File: src/rtl/input_route_ctrl.sv
// rtl/input_route_ctrl.sv - XY route decode and per-VC wormhole lock stage
module input_route_ctrl #(
    parameter int FLIT_WIDTH  = 34,
    parameter int N_VIRT_CHN  = 2,
    parameter int X_W         = 2,
    parameter int Y_W         = 2,
    parameter int ROUTER_X_ID = 0,
    parameter int ROUTER_Y_ID = 0,
    localparam int VC_W = $clog2(N_VIRT_CHN > 1 ? N_VIRT_CHN : 2)
) (
    input  logic                  clk,
    input  logic                  arst,
    input  logic [FLIT_WIDTH-1:0] fdata_i,
    input  logic [VC_W-1:0]       vc_id_i,
    input  logic                  valid_i,
    output logic                  ready_o,
    output logic [FLIT_WIDTH-1:0] fdata_o,
    output logic [VC_W-1:0]       vc_id_o,
    output logic [4:0]            valid_o,
    input  logic [4:0]            ready_i,
    output logic                  err_o
);

    localparam logic [1:0] FT_HEAD      = 2'b00;
    localparam logic [1:0] FT_BODY      = 2'b01;
    localparam logic [1:0] FT_TAIL      = 2'b10;
    localparam logic [1:0] FT_HEAD_TAIL = 2'b11;

    localparam logic [2:0] DIR_L = 3'd0;
    localparam logic [2:0] DIR_N = 3'd1;
    localparam logic [2:0] DIR_S = 3'd2;
    localparam logic [2:0] DIR_W = 3'd3;
    localparam logic [2:0] DIR_E = 3'd4;

    localparam logic [X_W-1:0] MY_X = ROUTER_X_ID[X_W-1:0];
    localparam logic [Y_W-1:0] MY_Y = ROUTER_Y_ID[Y_W-1:0];

    logic                  out_valid;
    logic [2:0]            dir_q;
    logic [N_VIRT_CHN-1:0] lock_vld;
    logic [2:0]            lock_dir [N_VIRT_CHN];

    logic [1:0]     ftype;
    logic [X_W-1:0] x_dest;
    logic [Y_W-1:0] y_dest;
    logic [2:0]     route;
    logic           accept;
    logic           handshake;
    logic           load;
    logic [2:0]     load_dir;
    logic           proto_err;

    assign ftype  = fdata_i[FLIT_WIDTH-1:FLIT_WIDTH-2];
    assign x_dest = fdata_i[FLIT_WIDTH-3 -: X_W];
    assign y_dest = fdata_i[FLIT_WIDTH-3-X_W -: Y_W];

    // Slot is free when empty or when its occupant leaves this cycle
    assign handshake = out_valid & ready_i[dir_q];
    assign ready_o   = ~out_valid | ready_i[dir_q];
    assign accept    = valid_i & ready_o;
    assign valid_o   = out_valid ? (5'b00001 << dir_q) : 5'b00000;

    // Dimension-ordered route: resolve X first, then Y, else deliver locally
    always_comb begin
        route = DIR_L;
        if (x_dest > MY_X) begin
            route = DIR_E;
        end else if (x_dest < MY_X) begin
            route = DIR_W;
        end else if (y_dest > MY_Y) begin
            route = DIR_S;
        end else if (y_dest < MY_Y) begin
            route = DIR_N;
        end
    end

    // Decide whether the incoming flit is forwarded, where, and whether it breaks protocol
    always_comb begin
        load      = 1'b0;
        load_dir  = route;
        proto_err = 1'b0;
        case (ftype)
            FT_HEAD, FT_HEAD_TAIL: begin
                load      = 1'b1;
                proto_err = lock_vld[vc_id_i];
            end
            default: begin
                if (lock_vld[vc_id_i]) begin
                    load     = 1'b1;
                    load_dir = lock_dir[vc_id_i];
                end else begin
                    proto_err = 1'b1;
                end
            end
        endcase
    end

    // Output slot, error pulse and per-VC wormhole locks
    always_ff @(posedge clk) begin
        if (arst) begin
            out_valid <= 1'b0;
            dir_q     <= DIR_L;
            fdata_o   <= '0;
            vc_id_o   <= '0;
            err_o     <= 1'b0;
            lock_vld  <= '0;
            for (int i = 0; i < N_VIRT_CHN; i++) begin
                lock_dir[i] <= DIR_L;
            end
        end else begin
            err_o <= accept & proto_err;
            if (accept && load) begin
                out_valid <= 1'b1;
                dir_q     <= load_dir;
                fdata_o   <= fdata_i;
                vc_id_o   <= vc_id_i;
            end else if (handshake || accept) begin
                out_valid <= 1'b0;
            end
            if (accept) begin
                if (ftype == FT_HEAD) begin
                    lock_vld[vc_id_i] <= 1'b1;
                    lock_dir[vc_id_i] <= route;
                end else if (ftype == FT_TAIL && lock_vld[vc_id_i]) begin
                    lock_vld[vc_id_i] <= 1'b0;
                end
            end
        end
    end

endmodule

File: config.mk
export PLATFORM = asap7
export DESIGN_NAME = input_route_ctrl
export DESIGN_NICKNAME = d
export VERILOG_FILES = /design/src/rtl/input_route_ctrl.sv
export SDC_FILE = /design/constraint.sdc
export NUM_CORES = 1
export LEC_CHECK = 0
export ABC_AREA = 0
export BUFFER_PORTS_ARGS = -buffer_cell BUFx2_ASAP7_75t_R
export CORE_MARGIN = 1
export CORE_UTILIZATION = 51
export CORNER = BC
export DETAILED_ROUTE_END_ITERATION = 10
export GPL_TIMING_DRIVEN = 0
export PLACE_DENSITY = 0.89
export SYNTH_ARGS = -nofsm -noshare
export SYNTH_HDL_FRONTEND = slang
export SYNTH_SLANG_ARGS = --single-unit
File: constraint.sdc
# times in ps, capacitances in fF
create_clock -name clk -period 220 [get_ports clk]
set_clock_uncertainty 20 [all_clocks]
set_input_delay 44 -clock clk [delete_from_list [all_inputs] [get_ports clk]]
set_output_delay 44 -clock clk [all_outputs]
set_load 2 [all_outputs]
# After elaboration in Yosys (flattened, before gate mapping)
# Memory sizes are Yosys's and may differ from the RTL's.
# Cells that the tools add are included.
# W data, S select, Z words.
# classes
div	0
shifts	1
n_eq_ne	2
addsub	0
n_mux	28
n_lt_le_gt_ge	5
n_reduce_logical	10
mul	0
bitwise_logic	8
# ops
operator	n
$mux W1	18
$mux W3	4
$mux W2	3
$mux W5	1
$shl A1 B3 Y5 const A	1
$eq A2 B2 Y1 const B	2
$gt A2 B1 Y1 const B	2
$lt A3 B4 Y1 const B	1
$reduce_bool A2 Y1	2
$and A1 B1 Y1	3
$bmux W1 S3	1
$logic_and A1 B1 Y1	3
$reduce_or A3 Y1	1
$and A2 B2 Y2	1
$logic_not A2 Y1	1
$lt A1 B2 Y1 const B	1
$not A2 Y2	1
$or A2 B2 Y2	1
$reduce_and A2 Y1	1
$reduce_or A2 Y1	1
$demux W1 S1	1
$ge A1 B1 Y1 const B	1
$logic_or A1 B1 Y1	1
$not A1 Y1	1
$or A1 B1 Y1	1
# word_totals
latch_bits	0
mem_bits_ro	0
ram_bits	6
wordCells	61
ff_bits	42
mem_count	1
inputBits	43
# memory_table
memory	words	width	rd	rd_clocked_by_memory_dff	wr	line	source
lock_dir	2	3	1	0	2	41	logic [2:0] lock_dir [N_VIRT_CHN];

# Logic depth before layout (Yosys ltp)
# Gate-level depths: netlist of the first run.
# depth
depth_word	9
ltp_mapped	7

# Worst setup path after synthesis of the first run
# No wires, ideal clock.
# synth_timing
path_kind	reg2reg
start	reg dir_q[1]
end	reg dir_q[1]
arrival_ps	163.8
setup_time_ps	15.2
path_slack_ps	21.0
path_stages_with_launch	8
n_path_buf	2
path_cell_list	DFFHQNx1 > OR2x2 > OAI21x1 > AO221x2 > BUFx12f > BUFx12f > NAND2x1 > OA211x2
# synth_between
elab_chain_cells	5
# synth_rtl
item	line	source
start, declared	39	logic [2:0] dir_q;
start signal, assigned	114	dir_q <= load_dir;
$bmux W1 S3	59	assign ready_o = ~out_valid | ready_i[dir_q];
$mux W1 (not written as such)	59	
$or A1 B1 Y1	59	
$and A1 B1 Y1	60	assign accept = valid_i & ready_o;
$logic_and A1 B1 Y1	112	if (accept && load) begin
# Every way passes these cells. The select of a mux whose other input is x is not followed.
# A chain may end at the register's enable or synchronous reset.

# Worst setup path after layout of the first run
# layout_timing
start	reg dir_q[2]
end	out ready_o
# layout_between
elab_chain_cells	3
# layout_rtl
item	line	source
$bmux W1 S3	59	
$mux W1 (not written as such)	59	
$or A1 B1 Y1	59	
end, declared	16	output logic ready_o,
# Every way passes these cells. The select of a mux whose other input is x is not followed.

==> impl_metrics.tcl, run 1 <==
set metrics [dict create \
    status "finished, final reports clean" \
    clk_pin_slew_ps 29 \
    p_int_mw 0.539 \
    finalCritPeriodShare 0.997 \
    cp_slowest_stage_delay_ps 51 \
    core_area_um2 58.0 \
    grt_usage 0.0837 \
    worstPathArrival_ps 155 \
    worst-setup-path-type "register to output pin" \
    cts_tree "built" \
    drt_pre_antenna_iters 4 \
    power.total_mw 0.765 \
    hp-class "input pin to register" \
    required_ps 156 \
    r2r_slack_ps 2 \
    ir_drop_uv 4680 \
    cp-start-kind "register" \
    nFillCells 300 \
    routed_wl_um 675 \
    cap_violations 0 \
    synth_cell_types 26 \
    vias 2507 \
    worstSkewPairLatency_ps 40 \
    p_sw_mw 0.226 \
    placedCellCount 375 \
    area_delta_synth_final_pct 34.8 \
    syn_avg_cell_area_um2 0.127 \
    slew_viol_final 0 \
    min-delay-start "fdata_i[18]" \
    viasPerCell 6.07 \
    ys_seq_area_frac 0.434 \
    synth_top_area_share 0.434 \
    place_hpwl_um 485 \
    worstMarginPinSlew_ps 33.4 \
    layout.cells.non_filler 413 \
    comb_power_share 0.300 \
    swShare 0.296 \
    die_y_um 9.70 \
    crit_chain "AND2x2 > AOI21x1 > OAI21x1 > BUFx3" \
    yosysTopAreaCell "DFFHQNx1" \
    min_to "fdata_o[18]$_SDFFE_PP0P_" \
    start_util 0.522 \
    dieArea_um2 94.1 \
    post-route-drc-count 0 \
    r2r-start "dir_q[1]$_SDFFE_PP0P_" \
    yosys_register_bits 45 \
    p_leak_nw 25.2 \
    rows 28 \
    cp_slowest_cell "DFFHQNx1" \
    pin_count 85 \
    yosys_warnings 1 \
    cts_buffers 5 \
    grt_max_degree 14 \
    async_reset_ff_frac 0 \
    drtIter0Drc 48 \
    die_w_um 9.70 \
    hold_path_depth 2 \
    relSlewSlack 0.896 \
    power_frac_clock 0.214 \
    finalWeightedCongestion 0.519 \
    power_frac_seq 0.486 \
    grt_overflow_total 0 \
    r2r-end "fdata_o[6]$_SDFFE_PP0P_" \
    ctsHtreeMaxLevel 2 \
    postRouteAntennaNets 0 \
    finalHoldViolCount 0 \
    nets 400 \
    cts-root-buf "BUFx2" \
    drt-wirelength-per-cell_um 1.63 \
    n_antenna_cell 0 \
    syn-cell-area_um2 30.3 \
    worst_setup_path_end_kind "output pin" \
    power_density_nw_per_um2 18700 \
    ys_top_cells_by_area "DFFHQNx1, OA211x2, NAND2x1" \
    synth_ff_type "DFFHQNx1" \
    synthCells 239 \
    r2r_cells 8 \
    period_needed_ps 219 \
    drive_gt1_frac 0.532 \
    clockBufferDepth 2 \
    setup_viol_count_final 0 \
    port_buffers 79 \
    grt_pass1_wl_um 1030 \
    crit_fanout 4 \
    rsz0062_at_grt "yes" \
    max_freq_ghz 4.56 \
    cts.sinks 45 \
    grt_pass1_vias 2257 \
]
flip-flops by register name (all words and copies together), names as in the netlist:
name	count
err_o	1
vc_id_o	1
out_valid	1
lock_vld	2
fdata_o	34
dir_q	2
lock_dir	4
critical path, delay by kind of cell (launching register included):
family / cells / cell delay, ps
buffers and inverters: 1 / 16
DFF: 1 / 51
AOI/OAI and AO/OA: 2 / 23
and+or+nand+nor: 1 / 23
per-layer routing:
| metal | up-vias | wire length (µm) | share of wire | global-route usage |
|---|---|---|---|---|
| M7 | - | 0 | 0 | 0 |
| M6 | 0 | 0 | 0 | 0 |
| M5 | 0 | 53 | 0.079 | 0.0453 |
| M4 | 57 | 57 | 0.084 | 0.0291 |
| M3 | 181 | 328 | 0.49 | 0.165 |
| M2 | 1264 | 235 | 0.35 | 0.170 |
| M1 | 1005 | - | - | - |
placed cells by master (no fill, tap or decap), drive strengths merged:
| cell type | count |
|---|---|
| AND2 | 6 |
| AND3 | 6 |
| AND4 | 3 |
| AND5 | 1 |
| AO21 | 7 |
| AO22 | 1 |
| AO221 | 1 |
| AOI21 | 3 |
| AOI211 | 1 |
| BUF | 133 |
| DFFHQN | 45 |
| INV | 52 |
| NAND2 | 40 |
| NOR2 | 3 |
| OA21 | 3 |
| OA211 | 40 |
| OAI21 | 3 |
| OR2 | 2 |
| OR4 | 2 |
| OR5 | 1 |
| TIELO | 2 |
| XNOR2 | 1 |
| XOR2 | 1 |
power groups by stage:
stage	Sequential, mW	Clock [mW]	Combinational, mW
after floorplan	0.382	0	0.151
after global placement	0.383	0	0.210
after detailed placement	0.384	0	0.212
after CTS	0.372	0.165	0.217
after global routing	0.374	0.173	0.239
final	0.372	0.164	0.229
cell families after synthesis:
| kind of cell | Yosys count | synth area share |
|---|---|---|
| DFF | 45 | 0.434 |
| xor gates and xnor gates | 2 | 0.0106 |
| buffers and inverters | 68 | 0.140 |
| and+or+nand+nor | 64 | 0.191 |
| AOI/OAI and AO/OA | 59 | 0.223 |
| other | 1 | 0.00145 |
how the worst max path moves through the flow:
stage,startpoint,to,slack [ps],cells after the start
CTS,dir_q[2]$_SDFFE_PP0P_,ready_o,0.3,4
detailed placement,fdata_i[32],fdata_o[26]$_SDFFE_PP0P_,4,6
global route,dir_q[2]$_SDFFE_PP0P_,ready_o,-6,4
floorplan,dir_q[1]$_SDFFE_PP0P_,dir_q[1]$_SDFFE_PP0P_,21,7
finish,dir_q[2]$_SDFFE_PP0P_,ready_o,0.7,4
global placement,fdata_i[32],fdata_o[1]$_SDFFE_PP0P_,4,6
per-stage QoR:
step	TNS (ps)	hold slack [ps]	util	area (µm²)	setup WS [ps]
floorplan	0	23.5	-	30.3	21.0
global placement	0	30.0	0.650	37.7	4.21
detailed placement	0	30.5	0.650	37.7	3.71
CTS	0	0.303	0.669	38.8	0.331
global route	-5.51	0.199	0.704	40.8	-5.51
finish	0	1.56	0.704	40.8	0.657
area by class of cell:
cell class | count | area, µm² | share of cell area
Clock buffer | 6 | 0.598 | 0.0147
Inverter | 51 | 2.25 | 0.0550
Tie cell | 2 | 0.0875 | 0.00214
Clock inverter | 1 | 0.0729 | 0.00179
Tap cell | 56 | 1.63 | 0.0400
Multi-Input combinational cell | 125 | 12.9 | 0.315
Sequential cell | 45 | 13.1 | 0.322
Buffer | 16 | 1.94 | 0.0475
Timing Repair Buffer | 111 | 8.22 | 0.202
cell usage after synthesis (2+ instances only):
cell	count
OAI21x1	3
AND2x2	5
OA21x2	3
AND3x1	6
NAND2x1	40
OA211x2	40
AND4x1	3
AOI21x1	3
NOR2x1	3
AO21x1	7
BUFx2	12
INVx1	51
OR2x2	2
BUFx12f	4
DFFHQNx1	45
OR4x1	2
repair_timing:
action | CTS | global route
hold buffers | 2 | 26
setup endpoints to repair | 1 | 15
gates resized for setup | 3 | 2
pin swaps | 2 | 0
setup buffers | 3 | 1
hold endpoints to repair | 2 | 26
(Power assumes the default switching activity.)
==> run 2: changes to the inputs <==
Settings changed: PLACE_DENSITY 0.89 to 0.82.
==> run 2 against run 1 <==
The run now ends with setup timing unresolved. Worst setup slack worse by 0.83 ps. First-iteration DRC count down 58%. Highest routed layer unchanged. Sequential cell count unchanged. Clock power down 5%. Via count down 6.4%. Worst hold slack better by 0.63 ps. Critical path depth unchanged. Non-clock buffer count down 24. Fmax down 0.38%. Sequential power about the same. Core utilization down 2.8 points. Register-to-register slack about the same. Largest power group unchanged.
==> impl_metrics.tcl, run 2 (synthesis results as in run 1) <==
set metrics [dict create \
    grt_pass1_vias 2189 \
    p_sw_mw 0.216 \
    finalCritPeriodShare 1.00 \
    hp-class "input pin to register" \
    slew_viol_final 0 \
    worst_setup_path_end_kind "output pin" \
    rsz0062_at_grt "yes" \
    largestRegisters "fdata_o x34, lock_dir x4" \
    r2r-end "fdata_o[3]$_SDFFE_PP0P_" \
    vias 2347 \
    r2r_cells 8 \
    core_area_um2 58.0 \
    final_util 0.676 \
    cts_tree "built" \
    swShare 0.289 \
    grt_pass1_wl_um 984 \
    mostFrequentLayoutCells "BUFx2, INVx1, DFFHQNx1, NAND2x1, OA211x2" \
    dr_wl_m4_um 53 \
    cts-root-buf "BUFx2" \
    r2r_slack_ps 3 \
    n_antenna_cell 0 \
    area_delta_synth_final_pct 29.4 \
    grt_max_degree 13 \
    worstSkewPairLatency_ps 39 \
    place_hpwl_um 467 \
    worstMarginPinSlew_ps 33.8 \
    wl_m3_um 279 \
    drtIter0Drc 20 \
    cap_violations 0 \
    grt_overflow_total 0 \
    wl_m2_um 232 \
    power_frac_clock 0.208 \
    whs_ps 2.19 \
    relSlewSlack 0.894 \
    drt_pre_antenna_iters 3 \
    power_density_nw_per_um2 19100 \
    postRouteAntennaNets 0 \
    violations "setup timing" \
    ctsHtreeMaxLevel 2 \
    start_util 0.522 \
    r2r-start "dir_q[2]$_SDFFE_PP0P_" \
    cts.sinks 45 \
    comb_power_share 0.295 \
    largest_register "fdata_o" \
    drt-wirelength-per-cell_um 1.57 \
    worst-setup-path-type "register to output pin" \
    dieArea_um2 94.1 \
    die_w_um 9.70 \
    cp-start-kind "register" \
    finalHoldViolCount 0 \
    final_common_cell "BUFx2" \
    post-place-ws_ps 5.04 \
    nets 376 \
    port_buffers 79 \
    crit_start "dir_q[2]$_SDFFE_PP0P_" \
    viasPerCell 6.05 \
    worstSetupEndpoint "ready_o" \
    clockBufferDepth 2 \
    finalWeightedCongestion 0.514 \
    rows 28 \
    drive_gt1_frac 0.500 \
    p_leak_nw 24.5 \
    power_frac_seq 0.497 \
    crit_fanout 4 \
    routed_wl_um 611 \
    status "complete, but fails checks" \
    required_ps 156 \
    max_freq_ghz 4.54 \
    die_y_um 9.70 \
    clk_pin_slew_ps 28 \
    pin_count 85 \
    worst_slack_ps -0.171 \
    largest_reg_flops 34 \
    worstPathArrival_ps 156 \
    post-route-drc-count 0 \
    grt_usage 0.0797 \
    p_int_mw 0.532 \
    cts_buffers 5 \
    setup_viol_count_final 1 \
    ir_drop_uv 4390 \
    period_needed_ps 220 \
]
## run 2: cell types whose count changed in the layout (fill, tap and decap cells not counted), sizes merged
cell	change
INV	-1
BUF	-24
## run 2: worst max-delay path, cell delays in order (launching register included)
cell and delay (ps):
DFFHQNx2 53, AND2x4 20, AOI21x1 12, OAI21x1 14
BUFx6f 17
## run 2: layer usage
| layer | track usage | share of wire | vias to the layer above |
|---|---|---|---|
| M7 | 0 | 0 | - |
| M3 | 0.154 | 0.46 | 169 |
| M1 | - | - | 956 |
| M2 | 0.172 | 0.38 | 1166 |
| M5 | 0.0422 | 0.074 | 0 |
| M6 | 0 | 0 | 0 |
| M4 | 0.0219 | 0.087 | 56 |
## run 2: how the worst min path moves through the flow
stage                     slack [ps]                          from  depth (start not counted)                           end
after floorplan                   24                       valid_i                          1              err_o$_SDFF_PP0_
after global placement            30  lock_dir[0][2]$_SDFFCE_PN0P_                          2  lock_dir[0][2]$_SDFFCE_PN0P_
after detailed placement          30  lock_dir[0][1]$_SDFFCE_PN0P_                          2  lock_dir[0][1]$_SDFFCE_PN0P_
after CTS                          2                   fdata_i[27]                          2      fdata_o[27]$_SDFFE_PP0P_
after global routing             0.6                    fdata_i[7]                          2       fdata_o[7]$_SDFFE_PP0P_
final                              2                   fdata_i[27]                          2      fdata_o[27]$_SDFFE_PP0P_
## run 2: stage by stage
stage / cell area, µm² / instances / total power, mW / TNS [ps]
3_5_place_dp: 37.7 / 375 / 0.594 / 0
6_report: 39.2 / 388 / 0.748 / -0.171
4_1_cts: 39.0 / 386 / 0.747 / -7.90
5_1_grt: 39.2 / 388 / 0.769 / -34.9
3_3_place_gp: 37.7 / 375 / 0.593 / 0
2_1_floorplan: 30.3 / 240 / 0.533 / 0
## run 2: timing repair
item                                    CTS  global route
endpoints found under the hold margin     2             0
endpoints found under the setup margin    1            30
setup buffers                             3             3
resized for setup                         9             4
hold buffers                              2             0
pin swaps                                 2             2
## run 2: final cells by class
class / count / area, µm²
clock buffers: 6 / 0.598
plain buffers: 16 / 2.03
well taps: 56 / 1.63
fillers: 320 / 18.8
inverters: 51 / 2.25
multi-input cells: 125 / 12.9
repair buffers: 87 / 6.50
flip-flops and latches: 45 / 13.2
tie cells: 2 / 0.0875
## run 2: power by group through the flow
stage	clock, mW	combinational [mW]	sequential [mW]
floorplan	0	0.151	0.382
global placement	0	0.210	0.383
detailed placement	0	0.211	0.383
CTS	0.157	0.218	0.372
global route	0.164	0.230	0.374
finish	0.156	0.221	0.372
==> run 3: changes to the inputs <==
Settings changed: BUFFER_PORTS_ARGS -buffer_cell BUFx2_ASAP7_75t_R to unset, CORE_UTILIZATION 51 to 55, DONT_BUFFER_PORTS set to 1, PLACE_DENSITY 0.82 to 0.73.
==> run 3 against run 2 <==
Register-to-register slack better by 3 ps. Die area is 5.8% lower. Critical path depth stayed put. Worst setup slack worse by 2.4 ps. Worst hold slack worse by 1.2 ps. The flow still finishes with violations (setup timing).
==> impl_metrics.tcl, run 3 (synthesis results as in run 1) <==
set metrics [dict create \
    status "complete, but fails checks" \
    violations "setup timing" \
    cts-root-buf "BUFx2" \
    worst_setup_path_end_kind "output pin" \
    worstPathArrival_ps 159 \
    dieArea_um2 88.7 \
    grt_max_degree 14 \
    multiInputGateArea_um2 12.9 \
    worstMarginPinSlew_ps 35.1 \
    relSlewSlack 0.890 \
    core_area_um2 53.5 \
    p_leak_nw 23.2 \
    worstSkewPairLatency_ps 41 \
    drive_gt1_frac 0.480 \
    nFillCells 284 \
    nets 361 \
    max_freq_ghz 4.49 \
    period_needed_ps 223 \
    drtIter0Drc 31 \
    worst-setup-path-type "register to output pin" \
    cts.sinks 45 \
    finalCritPeriodShare 1.01 \
    drt-wirelength-per-cell_um 1.72 \
    final_common_cell "BUFx2" \
    setup_viol_count_final 1 \
    power_density_nw_per_um2 19000 \
    port_buffers 0 \
    postRouteAntennaNets 0 \
    wl_m2_um 236 \
    dr_wl_m4_um 73 \
    vias 2302 \
    clk_pin_slew_ps 30 \
    clockBufferDepth 2 \
    die_w_um 9.42 \
    cap_violations 0 \
    final.setup.tns_ps -2.60 \
    pin_count 85 \
    grt_overflow_total 0 \
    crit_fanout 5 \
    rows 27 \
    area_delta_synth_final_pct 25.1 \
    grt_pass1_vias 2188 \
    die_y_um 9.42 \
    required_ps 156 \
    slew_viol_final 0 \
    grt_pass1_wl_um 961 \
    drt_pre_antenna_iters 4 \
    place_hpwl_um 423 \
    largest_register "fdata_o" \
    largestRegisters "fdata_o x34, lock_dir x4" \
    ir_drop_uv 4220 \
    post-route-drc-count 0 \
    wl_m3_um 293 \
    viasPerCell 6.17 \
    grt_usage 0.0849 \
    rsz0062_at_grt "yes" \
    n_antenna_cell 0 \
    routed_wl_um 640 \
    whs_ps 1.03 \
    cts_tree "built" \
    finalWeightedCongestion 0.531 \
    mostFrequentLayoutCells "BUFx2, INVx1, DFFHQNx1, NAND2x1, OA211x2" \
    hp-class "input pin to register" \
    finalHoldViolCount 0 \
    cts_buffers 5 \
    ctsHtreeMaxLevel 2 \
    worst_slack_ps -2.60 \
    start_util 0.565 \
    largest_reg_flops 34 \
    ff_latch_area_um2 13.2 \
    cp-start-kind "register" \
]
[run 3: cell count changes in the layout (fill, tap and decap cells not counted)]
cell / delta
BUFx2: -7
BUFx3: -5
BUFx12: -1
BUFx4f: -1
INVx3: +1
[run 3: layout make-up]
class / count / share of cell area
Buffer: 17 / 0.0550
Clock buffer: 7 / 0.0146
Clock inverter: 1 / 0.00192
Inverter: 51 / 0.0593
Multi-Input combinational cell: 125 / 0.341
Sequential cell: 45 / 0.347
Tap cell: 54 / 0.0416
Tie cell: 2 / 0.00231
Timing Repair Buffer: 71 / 0.137
[run 3: final timing paths]
check	from	end	slack, ps	cells after the start
min reg2reg	lock_dir[0][1]$_SDFFCE_PN0P_	lock_dir[0][1]$_SDFFCE_PN0P_	31	2
max reg2reg	dir_q[2]$_SDFFE_PP0P_	fdata_o[10]$_SDFFE_PP0P_	5	6
min	valid_i	lock_vld[0]$_SDFFE_PP0P_	1	2
max	dir_q[2]$_SDFFE_PP0P_	ready_o	-3	4
[run 3: stage by stage]
step                setup WS (ps)  cells  utilization  power [mW]  area [µm²]
detailed placement           10.1    294        0.596       0.548        31.9
finish                      -2.60    373        0.708       0.720        37.9
CTS                         -1.78    340        0.663       0.707        35.5
floorplan                    21.0    240            -       0.533        30.3
global route                -8.19    373        0.708       0.738        37.9
global placement             9.15    294        0.596       0.547        31.9
[run 3: where the power goes]
part / internal [mW] / leakage (nW) / switching [mW]
clock network: 0.0502 / 0.397 / 0.101
registers: 0.350 / 7.37 / 0.0228
logic: 0.101 / 15.4 / 0.0941
total: 0.502 / 23.2 / 0.218
[run 3: routing by layer]
| metal | up-vias | global-route usage | part of all wire |
|---|---|---|---|
| M1 | 928 | - | - |
| M2 | 1182 | 0.173 | 0.37 |
| M3 | 147 | 0.158 | 0.46 |
| M4 | 45 | 0.0503 | 0.11 |
| M5 | 0 | 0.0370 | 0.056 |
| M6 | 0 | 0 | 0 |
| M7 | - | 0 | 0 |
[run 3: critical path, cell delays in order, from the launching register on]
cell      delay [ps]
DFFHQNx2          56
AND2x4            19
AOI21x1           12
OAI21x1           12
BUFx6f            17
[run 3: timing repair]
item                                    4_1_cts  5_1_grt
hold endpoints to repair                     36       33
gates resized for setup                       7        0
hold buffers                                 36       33
setup buffers                                 1        0
endpoints found under the setup margin        1        1
pin swaps                                     2        0
gates cloned                                  1        0
